**config.mk**
```make
export PLATFORM = asap7
export DESIGN_NAME = sata_ctrl_tx
export DESIGN_NICKNAME = d
export VERILOG_FILES = /design/src/rtl/sata_ctrl_pkg.sv /design/src/rtl/ctrl_evt_fifo.sv /design/src/rtl/sata_ctrl_tx.sv
export SDC_FILE = /design/constraint.sdc
export NUM_CORES = 1
export LEC_CHECK = 0
export BUFFER_PORTS_ARGS = -buffer_cell BUFx2_ASAP7_75t_R
export CAP_MARGIN = 20
export CORE_MARGIN = 1.2
export CORE_UTILIZATION = 48
export CORNER = TC
export CTS_BUF_LIST = BUFx8_ASAP7_75t_R BUFx16f_ASAP7_75t_R
export CTS_CLUSTER_DIAMETER = 25
export DETAILED_ROUTE_END_ITERATION = 10
export PLACE_DENSITY = 0.67
export SYNTH_ARGS = -nofsm -noshare
export SYNTH_HDL_FRONTEND = slang
export SYNTH_SLANG_ARGS = --single-unit
```
**constraint.sdc**
```tcl
# times in ps, capacitances in fF
create_clock -name phyclk -period 630 [get_ports phyclk]
set_input_delay 157.5 -clock phyclk [delete_from_list [all_inputs] [get_ports phyclk]]
set_output_delay 157.5 -clock phyclk [all_outputs]
set_load 10 [all_outputs]
```
**src/rtl/sata_ctrl_pkg.sv**
```systemverilog
`default_nettype none
// ============================================================================
// Module   : sata_ctrl_pkg
// Brief    : Shared types and constants for the trn_c control transmitter.
// Revision : 1.0 - initial release
// ============================================================================
package sata_ctrl_pkg;

    typedef enum logic [2:0] {
        ST_IDLE    = 3'd0,
        ST_HDR     = 3'd1,
        ST_DATA    = 3'd2,
        ST_WAIT_OK = 3'd3,
        ST_ABORT   = 3'd4
    } state_t;

    localparam logic [7:0] c_WORD0_TAG = 8'hC5;

    typedef struct packed {
        logic [3:0]  code;
        logic [31:0] data;
    } evt_t;

    localparam int c_EVT_W = $bits(evt_t);

    function automatic logic [31:0] make_word0(input logic [3:0] code);
        return {c_WORD0_TAG, 20'h0, code};
    endfunction

endpackage
`default_nettype wire

```
**src/rtl/ctrl_evt_fifo.sv**
```systemverilog
`default_nettype none
// ============================================================================
// Module   : ctrl_evt_fifo
// Brief    : Synchronous event FIFO with pointer/count bookkeeping.
// Revision : 1.0 - initial release
// ============================================================================
module ctrl_evt_fifo #(
    parameter int C_DEPTH = 4,
    parameter int C_WIDTH = 36
) (
    input  logic               clk,
    input  logic               rst,
    input  logic               i_push,
    input  logic [C_WIDTH-1:0] i_din,
    input  logic               i_pop,
    output logic [C_WIDTH-1:0] o_dout,
    output logic               o_empty,
    output logic               o_full
);

    localparam int c_AW = $clog2(C_DEPTH);
    localparam logic [c_AW-1:0] c_PTR_ONE  = c_AW'(1);
    localparam logic [c_AW:0]   c_CNT_ONE  = (c_AW + 1)'(1);
    localparam logic [c_AW:0]   c_CNT_FULL = (c_AW + 1)'(C_DEPTH);

    logic [C_WIDTH-1:0] r_mem [C_DEPTH];
    logic [c_AW-1:0]    r_wr_ptr;
    logic [c_AW-1:0]    r_rd_ptr;
    logic [c_AW:0]      r_count;
    logic               r_full;

    logic               w_push;
    logic               w_pop;
    logic [c_AW:0]      w_count_next;

    assign w_push = i_push && !r_full;
    assign w_pop  = i_pop && (r_count != '0);

    always_comb begin
        w_count_next = r_count;
        if (w_push && !w_pop) begin
            w_count_next = r_count + c_CNT_ONE;
        end else if (w_pop && !w_push) begin
            w_count_next = r_count - c_CNT_ONE;
        end
    end

    always_ff @(posedge clk) begin
        if (w_push) begin
            r_mem[r_wr_ptr] <= i_din;
        end
    end

    // Full is registered from the next count so it rises right after the filling push
    always_ff @(posedge clk) begin
        if (rst) begin
            r_wr_ptr <= '0;
            r_rd_ptr <= '0;
            r_count  <= '0;
            r_full   <= 1'b0;
        end else begin
            if (w_push) begin
                r_wr_ptr <= r_wr_ptr + c_PTR_ONE;
            end
            if (w_pop) begin
                r_rd_ptr <= r_rd_ptr + c_PTR_ONE;
            end
            r_count <= w_count_next;
            r_full  <= (w_count_next == c_CNT_FULL);
        end
    end

    assign o_dout  = r_mem[r_rd_ptr];
    assign o_empty = (r_count == '0);
    assign o_full  = r_full;

endmodule
`default_nettype wire

```
**src/rtl/sata_ctrl_tx.sv**
```systemverilog
`default_nettype none
// ============================================================================
// Module   : sata_ctrl_tx
// Brief    : Link-layer trn_c transmitter turning queued events into 2-word frames.
// Revision : 1.0 - initial release
// ============================================================================
module sata_ctrl_tx
    import sata_ctrl_pkg::*;
#(
    parameter int C_FIFO_DEPTH = 4,
    parameter int C_TIMEOUT    = 1024
) (
    input  logic        phyclk,
    input  logic        phyreset,
    input  logic        ev_valid,
    output logic        ev_ready,
    input  logic [3:0]  ev_code,
    input  logic [31:0] ev_data,
    output logic        trn_csof_n,
    output logic        trn_ceof_n,
    output logic [31:0] trn_cd,
    output logic        trn_csrc_rdy_n,
    output logic        trn_csrc_dsc_n,
    input  logic        trn_cdst_rdy_n,
    input  logic        trn_cdst_dsc_n,
    input  logic        trn_cdst_lock_n,
    output logic        tx_busy,
    output logic        tx_done,
    output logic        tx_timeout
);

    localparam int c_TMO_W = $clog2(C_TIMEOUT) + 1;
    localparam logic [c_TMO_W-1:0] c_TMO_LAST = c_TMO_W'(C_TIMEOUT - 1);
    localparam logic [c_TMO_W-1:0] c_TMO_ONE  = c_TMO_W'(1);

    state_t              r_state;
    state_t              w_state_next;
    evt_t                r_evt;
    evt_t                w_evt_next;
    evt_t                w_fifo_dout;
    logic                w_fifo_empty;
    logic                w_fifo_full;
    logic                w_pop;
    logic                w_ack;
    logic                w_ok;
    logic                w_tmo_hit;
    logic                w_waiting;
    logic                r_ok_seen;
    logic [c_TMO_W-1:0]  r_tmo_cnt;
    logic                w_unused;

    logic                r_csof_n;
    logic                r_ceof_n;
    logic [31:0]         r_cd;
    logic                r_rdy_n;
    logic                r_dsc_n;
    logic                r_busy;
    logic                r_tx_done;
    logic                r_tx_timeout;

    assign w_ack     = ~trn_cdst_rdy_n;
    assign w_ok      = ~trn_cdst_dsc_n;
    assign w_unused  = trn_cdst_lock_n;
    assign w_tmo_hit = (r_tmo_cnt == c_TMO_LAST);
    assign w_waiting = (r_state == ST_HDR) || (r_state == ST_DATA) || (r_state == ST_WAIT_OK);

    ctrl_evt_fifo #(
        .C_DEPTH (C_FIFO_DEPTH),
        .C_WIDTH (c_EVT_W)
    ) u_fifo (
        .clk     (phyclk),
        .rst     (phyreset),
        .i_push  (ev_valid),
        .i_din   ({ev_code, ev_data}),
        .i_pop   (w_pop),
        .o_dout  (w_fifo_dout),
        .o_empty (w_fifo_empty),
        .o_full  (w_fifo_full)
    );

    assign ev_ready = ~w_fifo_full;

    // Holding back one IDLE cycle after tx_done keeps back-to-back frames apart
    always_comb begin
        w_state_next = r_state;
        w_pop        = 1'b0;
        unique case (r_state)
            ST_IDLE: begin
                if (!w_fifo_empty && !r_tx_done) begin
                    w_pop        = 1'b1;
                    w_state_next = ST_HDR;
                end
            end
            ST_HDR: begin
                if (w_ack)          w_state_next = ST_DATA;
                else if (w_tmo_hit) w_state_next = ST_ABORT;
            end
            ST_DATA: begin
                if (w_ack)          w_state_next = ST_WAIT_OK;
                else if (w_tmo_hit) w_state_next = ST_ABORT;
            end
            ST_WAIT_OK: begin
                if (w_ok || r_ok_seen) w_state_next = ST_IDLE;
                else if (w_tmo_hit)    w_state_next = ST_ABORT;
            end
            ST_ABORT: w_state_next = ST_IDLE;
            default:  w_state_next = ST_IDLE;
        endcase
    end

    assign w_evt_next = w_pop ? w_fifo_dout : r_evt;

    always_ff @(posedge phyclk) begin
        if (phyreset) begin
            r_state   <= ST_IDLE;
            r_evt     <= '0;
            r_ok_seen <= 1'b0;
            r_tmo_cnt <= '0;
        end else begin
            r_state <= w_state_next;
            r_evt   <= w_evt_next;
            if (w_state_next == ST_IDLE || w_state_next == ST_ABORT) begin
                r_ok_seen <= 1'b0;
            end else if (w_ok && (r_state == ST_HDR || r_state == ST_DATA)) begin
                r_ok_seen <= 1'b1;
            end
            if (w_state_next != r_state) begin
                r_tmo_cnt <= '0;
            end else if (w_waiting) begin
                r_tmo_cnt <= r_tmo_cnt + c_TMO_ONE;
            end
        end
    end

    // Outputs are decoded from the next state so they line up with the state register
    always_ff @(posedge phyclk) begin
        if (phyreset) begin
            r_csof_n     <= 1'b1;
            r_ceof_n     <= 1'b1;
            r_cd         <= '0;
            r_rdy_n      <= 1'b1;
            r_dsc_n      <= 1'b1;
            r_busy       <= 1'b0;
            r_tx_done    <= 1'b0;
            r_tx_timeout <= 1'b0;
        end else begin
            r_csof_n     <= 1'b1;
            r_ceof_n     <= 1'b1;
            r_cd         <= '0;
            r_rdy_n      <= 1'b1;
            r_dsc_n      <= 1'b1;
            r_tx_done    <= 1'b0;
            r_tx_timeout <= 1'b0;
            r_busy       <= (w_state_next != ST_IDLE);
            unique case (w_state_next)
                ST_HDR: begin
                    r_cd     <= make_word0(w_evt_next.code);
                    r_csof_n <= 1'b0;
                    r_rdy_n  <= 1'b0;
                end
                ST_DATA: begin
                    r_cd     <= w_evt_next.data;
                    r_ceof_n <= 1'b0;
                    r_rdy_n  <= 1'b0;
                end
                ST_ABORT: begin
                    r_dsc_n      <= 1'b0;
                    r_tx_timeout <= 1'b1;
                end
                ST_IDLE: begin
                    r_tx_done <= (r_state == ST_WAIT_OK);
                end
                default: begin
                end
            endcase
        end
    end

    assign trn_csof_n     = r_csof_n;
    assign trn_ceof_n     = r_ceof_n;
    assign trn_cd         = r_cd;
    assign trn_csrc_rdy_n = r_rdy_n;
    assign trn_csrc_dsc_n = r_dsc_n;
    assign tx_busy        = r_busy;
    assign tx_done        = r_tx_done;
    assign tx_timeout     = r_tx_timeout;

endmodule
`default_nettype wire

```
==> results.txt, run 1 <==
- Outcome: finished, final reports clean
- IR analysis of the VDD net gives a maximum drop of roughly 2.7 mV.
* Crit Path Class: flop to flop
- Of the cells placed in the final design, the portion with a size suffix greater than 1 is 0.286.
- The largest individual stage delay along the critical path comes from the cell DFFHQNx1_ASAP7_75t_R.
* Type of origin of the critical path: flop
* Sink count of the clock tree: 243
- Detailed routing placed a total of about 1100 um of wire on M3.
- Count of H-tree levels built during CTS: 1
* Number of cells on the worst reg-to-reg path: 6
- Of the available clock period, the critical path in the final layout requires 0.675.
* Worst slack at placement: around 190 ps
- The share of total power dissipated in combinational logic is 0.337.
* Die Wd: approximately 20 um
* Final Critical Period: between 400 and 500 ps
- The tree is rooted in a BUFx8_ASAP7_75t_R.
- Hold violation count in the final report: 0
- Walking the worst path, the cells encountered are AND4x1, NAND2x1, BUFx3, OR3x1, OA211x2, AND2x2.
* Max-cap check violation count: 0
* Most common cell after layout, fill and taps aside: DFFHQNx1_ASAP7_75t_R
- For this block, the routed nets add up to around 2500 um of wire.
* Sequential group share of total power: 0.451
* Ratio of total power to cell area: around 11000 mW/mm^2
- Slew Limit Fails: 0
- Clock Latency Late Sink: ~83 ps
* Fmax: 2350 MHz
- Count of pins on the block boundary: between 80 and 90
* Critical path depth: 6
* Hold slack: around 66 ps
- Delay of the slowest critical-path stage: about 84 ps
- TritonCTS built the clock tree.
- Buffers inserted during post-CTS setup optimization: 0
* Required time of the critical path: about 700 ps
* Area growth from synthesis to final layout: 7.22%
- Remaining antenna violation count after routing: 0
* Unrepaired setup endpoints after global routing: no
- Worst Slack Setup Final: around 200 ps
* Core Util, Final: 0.523
- For this configuration, the core starts out at a cell density of 0.488.
- For this run, the number of Yosys warnings is 1.
- Clock skew on the completed layout was measured at roughly 5.6 ps.
- Hold/Removal Path Class: flop to flop
* Highest layer used for signal routing: M5
- The core region is 310 sq um.
* # resized after CTS: 0
- Summed over all nets, the half-perimeter wirelength after detailed placement is around 1500 um.
* Per-instance average area after synthesis: approximately 0.13 sq um
- Standard-cell row count: 65
- Reported leakage power: 139 nW
- STA puts the critical path data arrival time at 501 ps.
* Per-cell routed wire length: roughly 1.9 um
- For this run, the total global-route usage over all layers was measured as 0.0722.
- Buffers placed on the I/O ports in this run total 80.
- Crit path buf inv count: 1
- Post-synthesis register bit count: 243
- Setup-violating endpoint count in the final report: 0
- The number of antenna diodes in the final layout is 0.
* Cell area after synthesis: between 150 and 200 sq um
* Quantity of hold-fixing buffers added after cts: 0
* Die height: 20.1 um
- The library cells used most frequently in the layout, excluding fill and tap cells, are DFFHQNx1_ASAP7_75t_R, INVx1_ASAP7_75t_R, NAND2x1_ASAP7_75t_R.
- In this run, CTS created clock tree buffers numbering 29.
* Area of the die: 406 sq um
- Fill cells in the final layout number approximately 1600.
- The longest clock path from root to sink contains 3 buffers.
- For this run the aggregate overflow at the end of global routing stands at 0.
- Via density per instance: 6.76
- Syn nets: about 1200
- Wire length on M2: 1160 um
* Maximum number of pins on one net before global-route repair: 74
* Tot Pwr: between 1.5 and 2 mW
- Summed over all nets, wire length on M4 after detailed routing comes to between 200 and 250 um.
* Critical-path maximum fanout: 22
- At the pin with the least slew margin, the transition time is 226 ps.
* Post-synthesis instance total: around 1200
- Cell internal power was estimated by the tool at ~1.2 mW.
- Cell family with most CP delay: simple AND/OR/NAND/NOR gates
- Via count of the first global-routing pass: between 7000 and 8000
- Via count of the routed design: 9016
- Number of unique standard cell types used by synthesis: 32
* Min-Delay Path Depth: 2
* Share of the yosys chip area belonging to registers: 0.469
- The share of total power dissipated in the clock network is 0.212.
- Setup total negative slack on the finished layout was measured at 0 ps.
- Sw Pwr: 0.558 mW
- The worst setup path is captured at a flop.
- Residual DRC: 0
* Worst rel slew slack: 0.293
- Number of detailed-route iterations in the first pass: 3
- The first global-routing pass estimated 3910 um of wire.
- Final estimated routing congestion in global placement: between 0.5 and 0.6
- The net count of the finished layout is roughly 1200.
* Clock-pin slew on the worst setup and hold paths: 15 ps
- Switch share: 0.311
- The detailed router finished its first iteration with 204 violations.
[per-stage QoR]
step	cells	instance area (sq um)
after floorplan	1169	151
after global placement	1279	153
after detailed placement	1279	153
after CTS	1331	161
after global routing	1334	162
final	1334	162
[worst register-to-register path: stages (launching register included)]
cell                  delay, ps
DFFHQNx1_ASAP7_75t_R         84
AND4x1_ASAP7_75t_R           80
NAND2x1_ASAP7_75t_R          71
BUFx3_ASAP7_75t_R            61
OR3x1_ASAP7_75t_R            59
OA211x2_ASAP7_75t_R          42
AND2x2_ASAP7_75t_R           23
[flip-flops by register name, summed over array words and instances (netlist names), named ones only]
signal,count
r_evt,36
r_ok_seen,1
r_state,3
r_tmo_cnt,11
trn_cd,32
trn_ceof_n,1
trn_csof_n,1
trn_csrc_dsc_n,1
trn_csrc_rdy_n,1
tx_busy,1
tx_done,1
u_fifo.o_full,1
u_fifo.r_count,3
u_fifo.r_mem,144
u_fifo.r_rd_ptr,2
u_fifo.r_wr_ptr,2
[worst paths after layout]
check | start | to | slack [ps]
setup reg to reg | r_state[1] | trn_cd[16] | 205
hold reg to reg | u_fifo.r_mem[3][12] | u_fifo.r_mem[3][12] | 66
hold / removal | u_fifo.r_mem[3][12] | u_fifo.r_mem[3][12] | 66
setup / recovery | r_state[1] | trn_cd[16] | 205
[metal layers]
layer	vias up	track usage
M1	3795	-
M2	4809	0.186
M3	334	0.130
M4	78	0.0194
M5	0	0.0194
M6	0	0
M7	-	0
[cell type report]
cell class | instances | area [sq um] | share of cell area
well taps | 130 | 3.79 | 0.0234
repair buffers | 92 | 7.87 | 0.0486
multi-input cells | 656 | 64.8 | 0.400
clock buffers | 40 | 7.14 | 0.0441
flip-flops and latches | 243 | 70.9 | 0.437
clock inverters | 12 | 0.569 | 0.00351
inverters | 161 | 7.04 | 0.0434
[Yosys cell counts (all sizes together)]
library cell / instances / area [sq um]
OR3: 45 / 3.94
OA31: 4 / 0.875
AND4: 11 / 1.12
AO32: 1 / 0.117
OA21: 45 / 4.59
OR4: 7 / 0.714
AO22: 4 / 0.525
DFFHQN: 243 / 70.9
AO21: 113 / 9.89
NOR2: 114 / 10.0
XNOR2: 9 / 1.46
OR5: 4 / 0.467
AOI211: 2 / 0.350
INV: 161 / 7.04
AND3: 10 / 0.875
BUF: 109 / 8.49
OR2: 2 / 0.175
XOR2: 5 / 0.802
NAND3: 5 / 0.802
OA211: 104 / 12.1
OAI21: 5 / 0.583
AND2: 39 / 3.99
NAND2: 118 / 10.3
AOI21: 8 / 0.933
AOI22: 1 / 0.146
[logic make-up (layout without fill, tap and decap cells)]
group / after synthesis / after routing / share of synthesized area
and+or+nand+nor: 355 / 355 / 0.215
AOI/OAI and AO/OA: 287 / 287 / 0.199
xor gates and xnor gates: 14 / 14 / 0.0149
buffers and inverters: 270 / 305 / 0.103
DFF: 243 / 243 / 0.469
[power groups by stage]
stage          Sequential, mW  Combinational [mW]  Clock (mW)
3_3_place_gp            0.825               0.599           0
6_report                0.810               0.605       0.380
3_5_place_dp            0.825               0.603           0
2_1_floorplan           0.809               0.589           0
5_1_grt                 0.818               0.638       0.401
4_1_cts                 0.810               0.605       0.385
(Power assumes the default switching activity.)
==> inputs of run 2 (changes only) <==
==> constraint.sdc (replaced) <==
# times in ps, capacitances in fF
create_clock -name phyclk -period 400 [get_ports phyclk]
set_input_delay 100 -clock phyclk [delete_from_list [all_inputs] [get_ports phyclk]]
set_output_delay 100 -clock phyclk [all_outputs]
set_load 10 [all_outputs]
==> results.txt, run 2 (same netlist as run 1, synthesis figures left out) <==
- STA classifies the critical path startpoint as a flop.
* Core outline area: 310 sq um
- Input and output buffers added on the ports amount to 80.
* Worst setup EP type: flop
- Summed over all nets, the switching power comes to slightly below 0.9 mW.
- Wire segments on M4 add up to roughly 200 um in the final route.
- Sequential group share of total power: 0.448
- Residual DRC: 0
- Via count of the routed design: 8988
- Register Area: 70.9 sq um
- Summed over all nets, wire length on M3 after detailed routing comes to 1050 um.
- Total global routing overflow: 0
* WL final: 2500 um
* Worst rel slew slack: 0.509
* Standard-cell row count: 65
* Total CTS buffers: 29
* Final worst-path cycle share: 0.876
- The worst register-to-register path begins at r_tmo_cnt[4].
* Flip-flop count of the largest register after layout: 144
- The max-slew violation total from the final report came to 0.
* Final-layout fill cell count: 1620
- Hold/Removal Path Class: input port to flop
- Across the run, the number of max-cap violations was 0.
- At the later pin of the worst-skew pair, clock insertion delay measures 84 ps.
- Crit Path Class: flop to flop
* Commonest cells after routing, fill and taps aside: DFFHQNx1_ASAP7_75t_R, INVx1_ASAP7_75t_R, NAND2x1_ASAP7_75t_R
- The die is 20.1 um tall.
- The first global-routing pass estimated 3970 um of wire.
- Buffers inserted during post-CTS setup optimization: 0
- In this run the deepest clock path goes through 3 buffers.
- CTS tree: built
* Fmax: approximately 2900 MHz
- The library cell used most frequently in the layout, excluding fill and tap cells, is DFFHQNx1_ASAP7_75t_R.
* Arrival time of the worst setup path: around 420 ps
- The number of global-route vias before repair was 8152.
- The number of antenna diodes in the final layout is 0.
- Of the total power, the clock network draws 0.207.
* Clock-pin slew on the worst setup and hold paths: ~15 ps
* Count of H-tree levels built during CTS: 1
* Unrepaired setup endpoints after global routing: no
- Dpl hpwl: about 1600 um
* Hold violation count in the final report: 0
- CTS placed an instance of BUFx8_ASAP7_75t_R at the clock tree root.
* Switch share: 0.312
* Clock skew after layout: between 6 and 7 ps
- Share of total power in combinational logic: 0.345
* Die Wd: just over 20 um
- In this run the remaining antenna-violating nets after routing total 0.
- At the pin with the least slew margin, the transition time is ~160 ps.
* Count of pins on the block boundary: 82
* Wire length on M2: approximately 1100 um
- Gr usage total: 0.0732
- Share of final-layout standard cells stronger than drive strength 1: 0.293
* Area growth from synthesis to final layout: 7.72%
- Multi-input gate area in the final layout: 64.8 sq um
- The tree built by TritonCTS fans out to between 200 and 250 sinks.
- Maximum number of pins on one net before global-route repair: 101
- For this design, the CTS-stage hold fixing added 0 buffers.
* Final estimated routing congestion in global placement: approximately 0.53
- Number of detailed-route iterations in the first pass: 4
- Starting density of the core: 0.488
- Gates resized during post-CTS repair numbered 0.
* Biggest register: u_fifo.r_mem
* Cell-internal power: 1.94 mW
- For this design the static power due to leakage is 140 nW.
- Per-cell routed wire length: between 1.5 and 2 um
* Post-Route Setup TNS: 0 ps
- For this design the ratio of total power to cell area is about 17000 mW/mm^2.
- Tracing the worst setup path back leads to its startpoint at r_tmo_cnt[4].
- Tot Pwr: around 2.8 mW
* Required time of the critical path: 469 ps
- In this run the worst path has a maximum fanout of 23.
- The worst path needs approximately 350 ps of the cycle, external delays included.
- Number of nets in the layout: ~1200
- The first routing iteration left between 150 and 200 violations.
- Setup-violating endpoint count in the final report: 0
- Area of the die: roughly 400 sq um
- Largest voltage drop on the vdd net: ~3.9 mV
- The startpoint identified for the worst hold timing path is ev_data[21].
* Hold slack: 43.2 ps
- The flow ran to the end, and the final reports show no timing, DRC or antenna violations.
- In the routed layout, each cell is associated on average with a via count of approximately 6.7.
run 2: cell types whose count changed in the layout (fill, tap and decap cells not counted), sizes merged:
cell     delta
CKINVDC     +1
INV         -2
BUF        +12
run 2: area by class of cell:
| class | count | share of cell area |
|---|---|---|
| clock buffers | 39 | 0.0419 |
| clock inverters | 11 | 0.00492 |
| inverters | 161 | 0.0432 |
| multi-input cells | 656 | 0.398 |
| flip-flops and latches | 243 | 0.435 |
| well taps | 130 | 0.0233 |
| repair buffers | 105 | 0.0535 |
run 2: final timing paths:
path / end / slack [ps] / depth (start not counted)
max: trn_cd[15] / 50 / 6
min reg2reg: trn_cd[3] / 64 / 2
min: u_fifo.r_mem[1][21] / 43 / 2
max reg2reg: trn_cd[15] / 50 / 6
run 2: routing by layer:
metal  up-vias  global-route usage  share of wire
M5           0              0.0225          0.039
M2        4766               0.184           0.46
M1        3819                   -              -
M7           -                   0              0
M3         328               0.133           0.42
M6           0                   0              0
M4          75              0.0208          0.081
run 2: critical path, stage by stage (launching register included):
cell and delay [ps]:
DFFHQNx1_ASAP7_75t_R 73, OR5x1_ASAP7_75t_R 61, OR5x1_ASAP7_75t_R 56, AO32x1_ASAP7_75t_R 51, NOR2x2_ASAP7_75t_R 29, BUFx6f_ASAP7_75t_R 32, AND2x2_ASAP7_75t_R 27
run 2: stage by stage:
step                setup slack (ps)  instances  instance area [sq um]   util
finish                          49.7       1345                    163  0.526
floorplan                       56.6       1169                    151      -
detailed placement              51.9       1295                    155  0.501
global route                    40.7       1345                    163  0.526
CTS                             52.4       1345                    163  0.526
global placement                54.5       1295                    155  0.501
run 2: power by group through the flow:
stage,clock network (mW),registers (mW),logic (mW)
2_1_floorplan,0,1.27,0.927
3_3_place_gp,0,1.29,0.969
3_5_place_dp,0,1.29,0.974
4_1_cts,0.591,1.27,0.978
5_1_grt,0.615,1.28,1.03
6_report,0.584,1.26,0.973
==> inputs of run 3 (changes only) <==
--- a/config.mk
+++ b/config.mk
@@ -7,6 +7,7 @@
 export LEC_CHECK = 0
 export BUFFER_PORTS_ARGS = -buffer_cell BUFx2_ASAP7_75t_R
 export CAP_MARGIN = 20
+export CORE_ASPECT_RATIO = 0.75
 export CORE_MARGIN = 1.2
 export CORE_UTILIZATION = 48
 export CORNER = TC
==> results.txt, run 3 (same netlist as run 1, synthesis figures left out) <==
- Number of inserted diodes: 0
- For the worst setup path, the data required time is ~470 ps.
- For this design the ratio of total power to cell area is ~17000 mW/mm^2.
- Area of the die: 407 sq um
* Type of origin of the critical path: flop
- The tree is rooted in a BUFx8_ASAP7_75t_R.
- Standard-cell row count: 56
- Setup violations remaining at the end of the flow were counted as 0.
- Number of detailed-route iterations in the first pass: 4
- Starting density of the core: 0.490
- Setup repair after global routing left no endpoint under its margin.
- After clock tree synthesis, the repair step resized 0 gates.
- Maximum number of pins on one net before global-route repair: 74
* CTS tree: built
- The first global-routing pass estimated 3970 um of wire.
- The core region is 309 sq um.
* Commonest cells after routing, fill and taps aside: DFFHQNx1_ASAP7_75t_R, INVx1_ASAP7_75t_R, NAND2x1_ASAP7_75t_R
- Max-cap check violation count: 0
* Crit Path Class: flop to flop
* Crit path cell chain: OR5x1, OR5x1, AO32x1, NOR2x2, AO22x1
- The HPWL after detailed placement is 1590 um.
- Hold violation count in the final report: 0
* M3 wirelength from detailed routing: 1010 um
- Count of H-tree levels built during CTS: 1
- The path class of the tightest hold or removal check is input port to flop.
- Critical-path maximum fanout: 29
- Residual DRC: 0
- Number of nets in the layout: ~1200
- Final Critical Period: approximately 360 ps
- Via density per instance: slightly below 7
* Clock-pin slew on the worst setup and hold paths: roughly 15 ps
* Die Wd: 22.9 um
* Via count of the first global-routing pass: 7737
- Multi-input gate area in the final layout: 64.8 sq um
- The area growth from synthesis to layout is 6.43%.
* Outcome: finished, final reports clean
* Final worst-path cycle share: 0.896
- Gr usage total: 0.0736
- Worst slack at placement: approximately 42 ps
* Clock Latency Late Sink: 83 ps
- Delay of the slowest critical-path stage: about 69 ps
- Sink count of the clock tree: 243
- At the end of routability-driven placement, the weighted congestion stood at about 0.54.
* Reported leakage power: ~140 nW
- Flip-flop count of the largest register after layout: 144
* Clock skew after layout: 5.27 ps
- Detailed routing placed a total of roughly 220 um of wire on M4.
- Ranked by flip-flop count, first place goes to u_fifo.r_mem.
- Arrival time of the worst setup path: 428 ps
- After clock tree synthesis, the flow added hold-fix buffers numbering 0.
- In the final routing, the length of wire on M2 measures roughly 1200 um.
* Fmax: ~2800 MHz
- Leaving out fill and tap cells, the most frequent cell in the layout is DFFHQNx1_ASAP7_75t_R.
- Total global routing overflow: 0
- Slew Limit Fails: 0
- STA classifies the critical path endpoint as a flop.
* Final-layout fill cell count: around 1600
* Buffers inserted during post-CTS setup optimization: 0
- The clock passes through at most 3 buffers.
- Critical-path top delay cell: DFFHQNx1_ASAP7_75t_R
* Remaining antenna violation count after routing: 0
* Per-cell routed wire length: between 1.5 and 2 um
* Buffers on Ports: 80
- The number of clock buffers added by TritonCTS is 28.
* Post-Route Setup TNS: 0 ps
* Largest voltage drop on the vdd net: about 5.5 mV
* WL final: around 2500 um
- Die height: approximately 18 um
- For this block, the via count after detailed routing is between 8000 and 9000.
- In this run the count of I/O pins placed on the die edge is between 80 and 90.
* Share of final-layout standard cells stronger than drive strength 1: 0.284
- The worst path meets setup with between 40 and 50 ps of slack.
- In this run the tightest slew margin relative to its limit is 0.491.
* Register Area: between 70 and 80 sq um
* Tightest Pin Transition: approximately 160 ps
* Worst path most repeated cell: OR5x1_ASAP7_75t_R
- Number of DRC markers in iteration 0: around 250
==> run 3: layout make-up <==
cell class,count,share of cell area
clock buffers,36,0.0391
clock inverters,16,0.00444
inverters,161,0.0438
multi-input cells,656,0.403
flip-flops and latches,243,0.440
well taps,112,0.0203
repair buffers,97,0.0491
==> run 3: through the flow <==
stage | utilization | hold slack [ps] | area [sq um] | cells | total power, mW
finish | 0.521 | 43.2 | 161 | 1321 | 2.79
global placement | 0.499 | 65.5 | 154 | 1269 | 2.26
global route | 0.521 | 38.5 | 161 | 1321 | 2.89
floorplan | - | 63.8 | 151 | 1169 | 2.20
detailed placement | 0.499 | 65.2 | 154 | 1269 | 2.26
CTS | 0.521 | 39.9 | 161 | 1321 | 2.80
==> run 3: path summary, 6_finish.rpt <==
check,endpoint,slack (ps),from,depth (start not counted)
max,trn_cd[30],41,r_tmo_cnt[5],5
min,u_fifo.r_mem[0][16],43,ev_data[16],2
max reg2reg,trn_cd[30],41,r_tmo_cnt[5],5
min reg2reg,u_fifo.r_mem[3][11],66,u_fifo.r_mem[3][11],2
==> run 3: per-layer routing <==
metal,global-route usage,vias up,part of all wire
M4,0.0241,85,0.087
M6,0,0,0
M7,0,-,0
M1,-,3804,-
M5,0.0159,0,0.028
M2,0.200,4672,0.49
M3,0.123,362,0.40
==> run 3: critical path: cells and delay by family (launching register included) <==
| kind | cells | cell delay (ps) |
|---|---|---|
| compound gates | 2 | 92 |
| simple gates | 3 | 176 |
| flops | 1 | 69 |
==> run 3: report_power, final <==
part | total [mW] | internal (mW) | switching [mW]
clock network | 0.551 | 0.310 | 0.242
registers | 1.27 | 1.13 | 0.144
logic | 0.967 | 0.477 | 0.490
total | 2.79 | 1.91 | 0.876
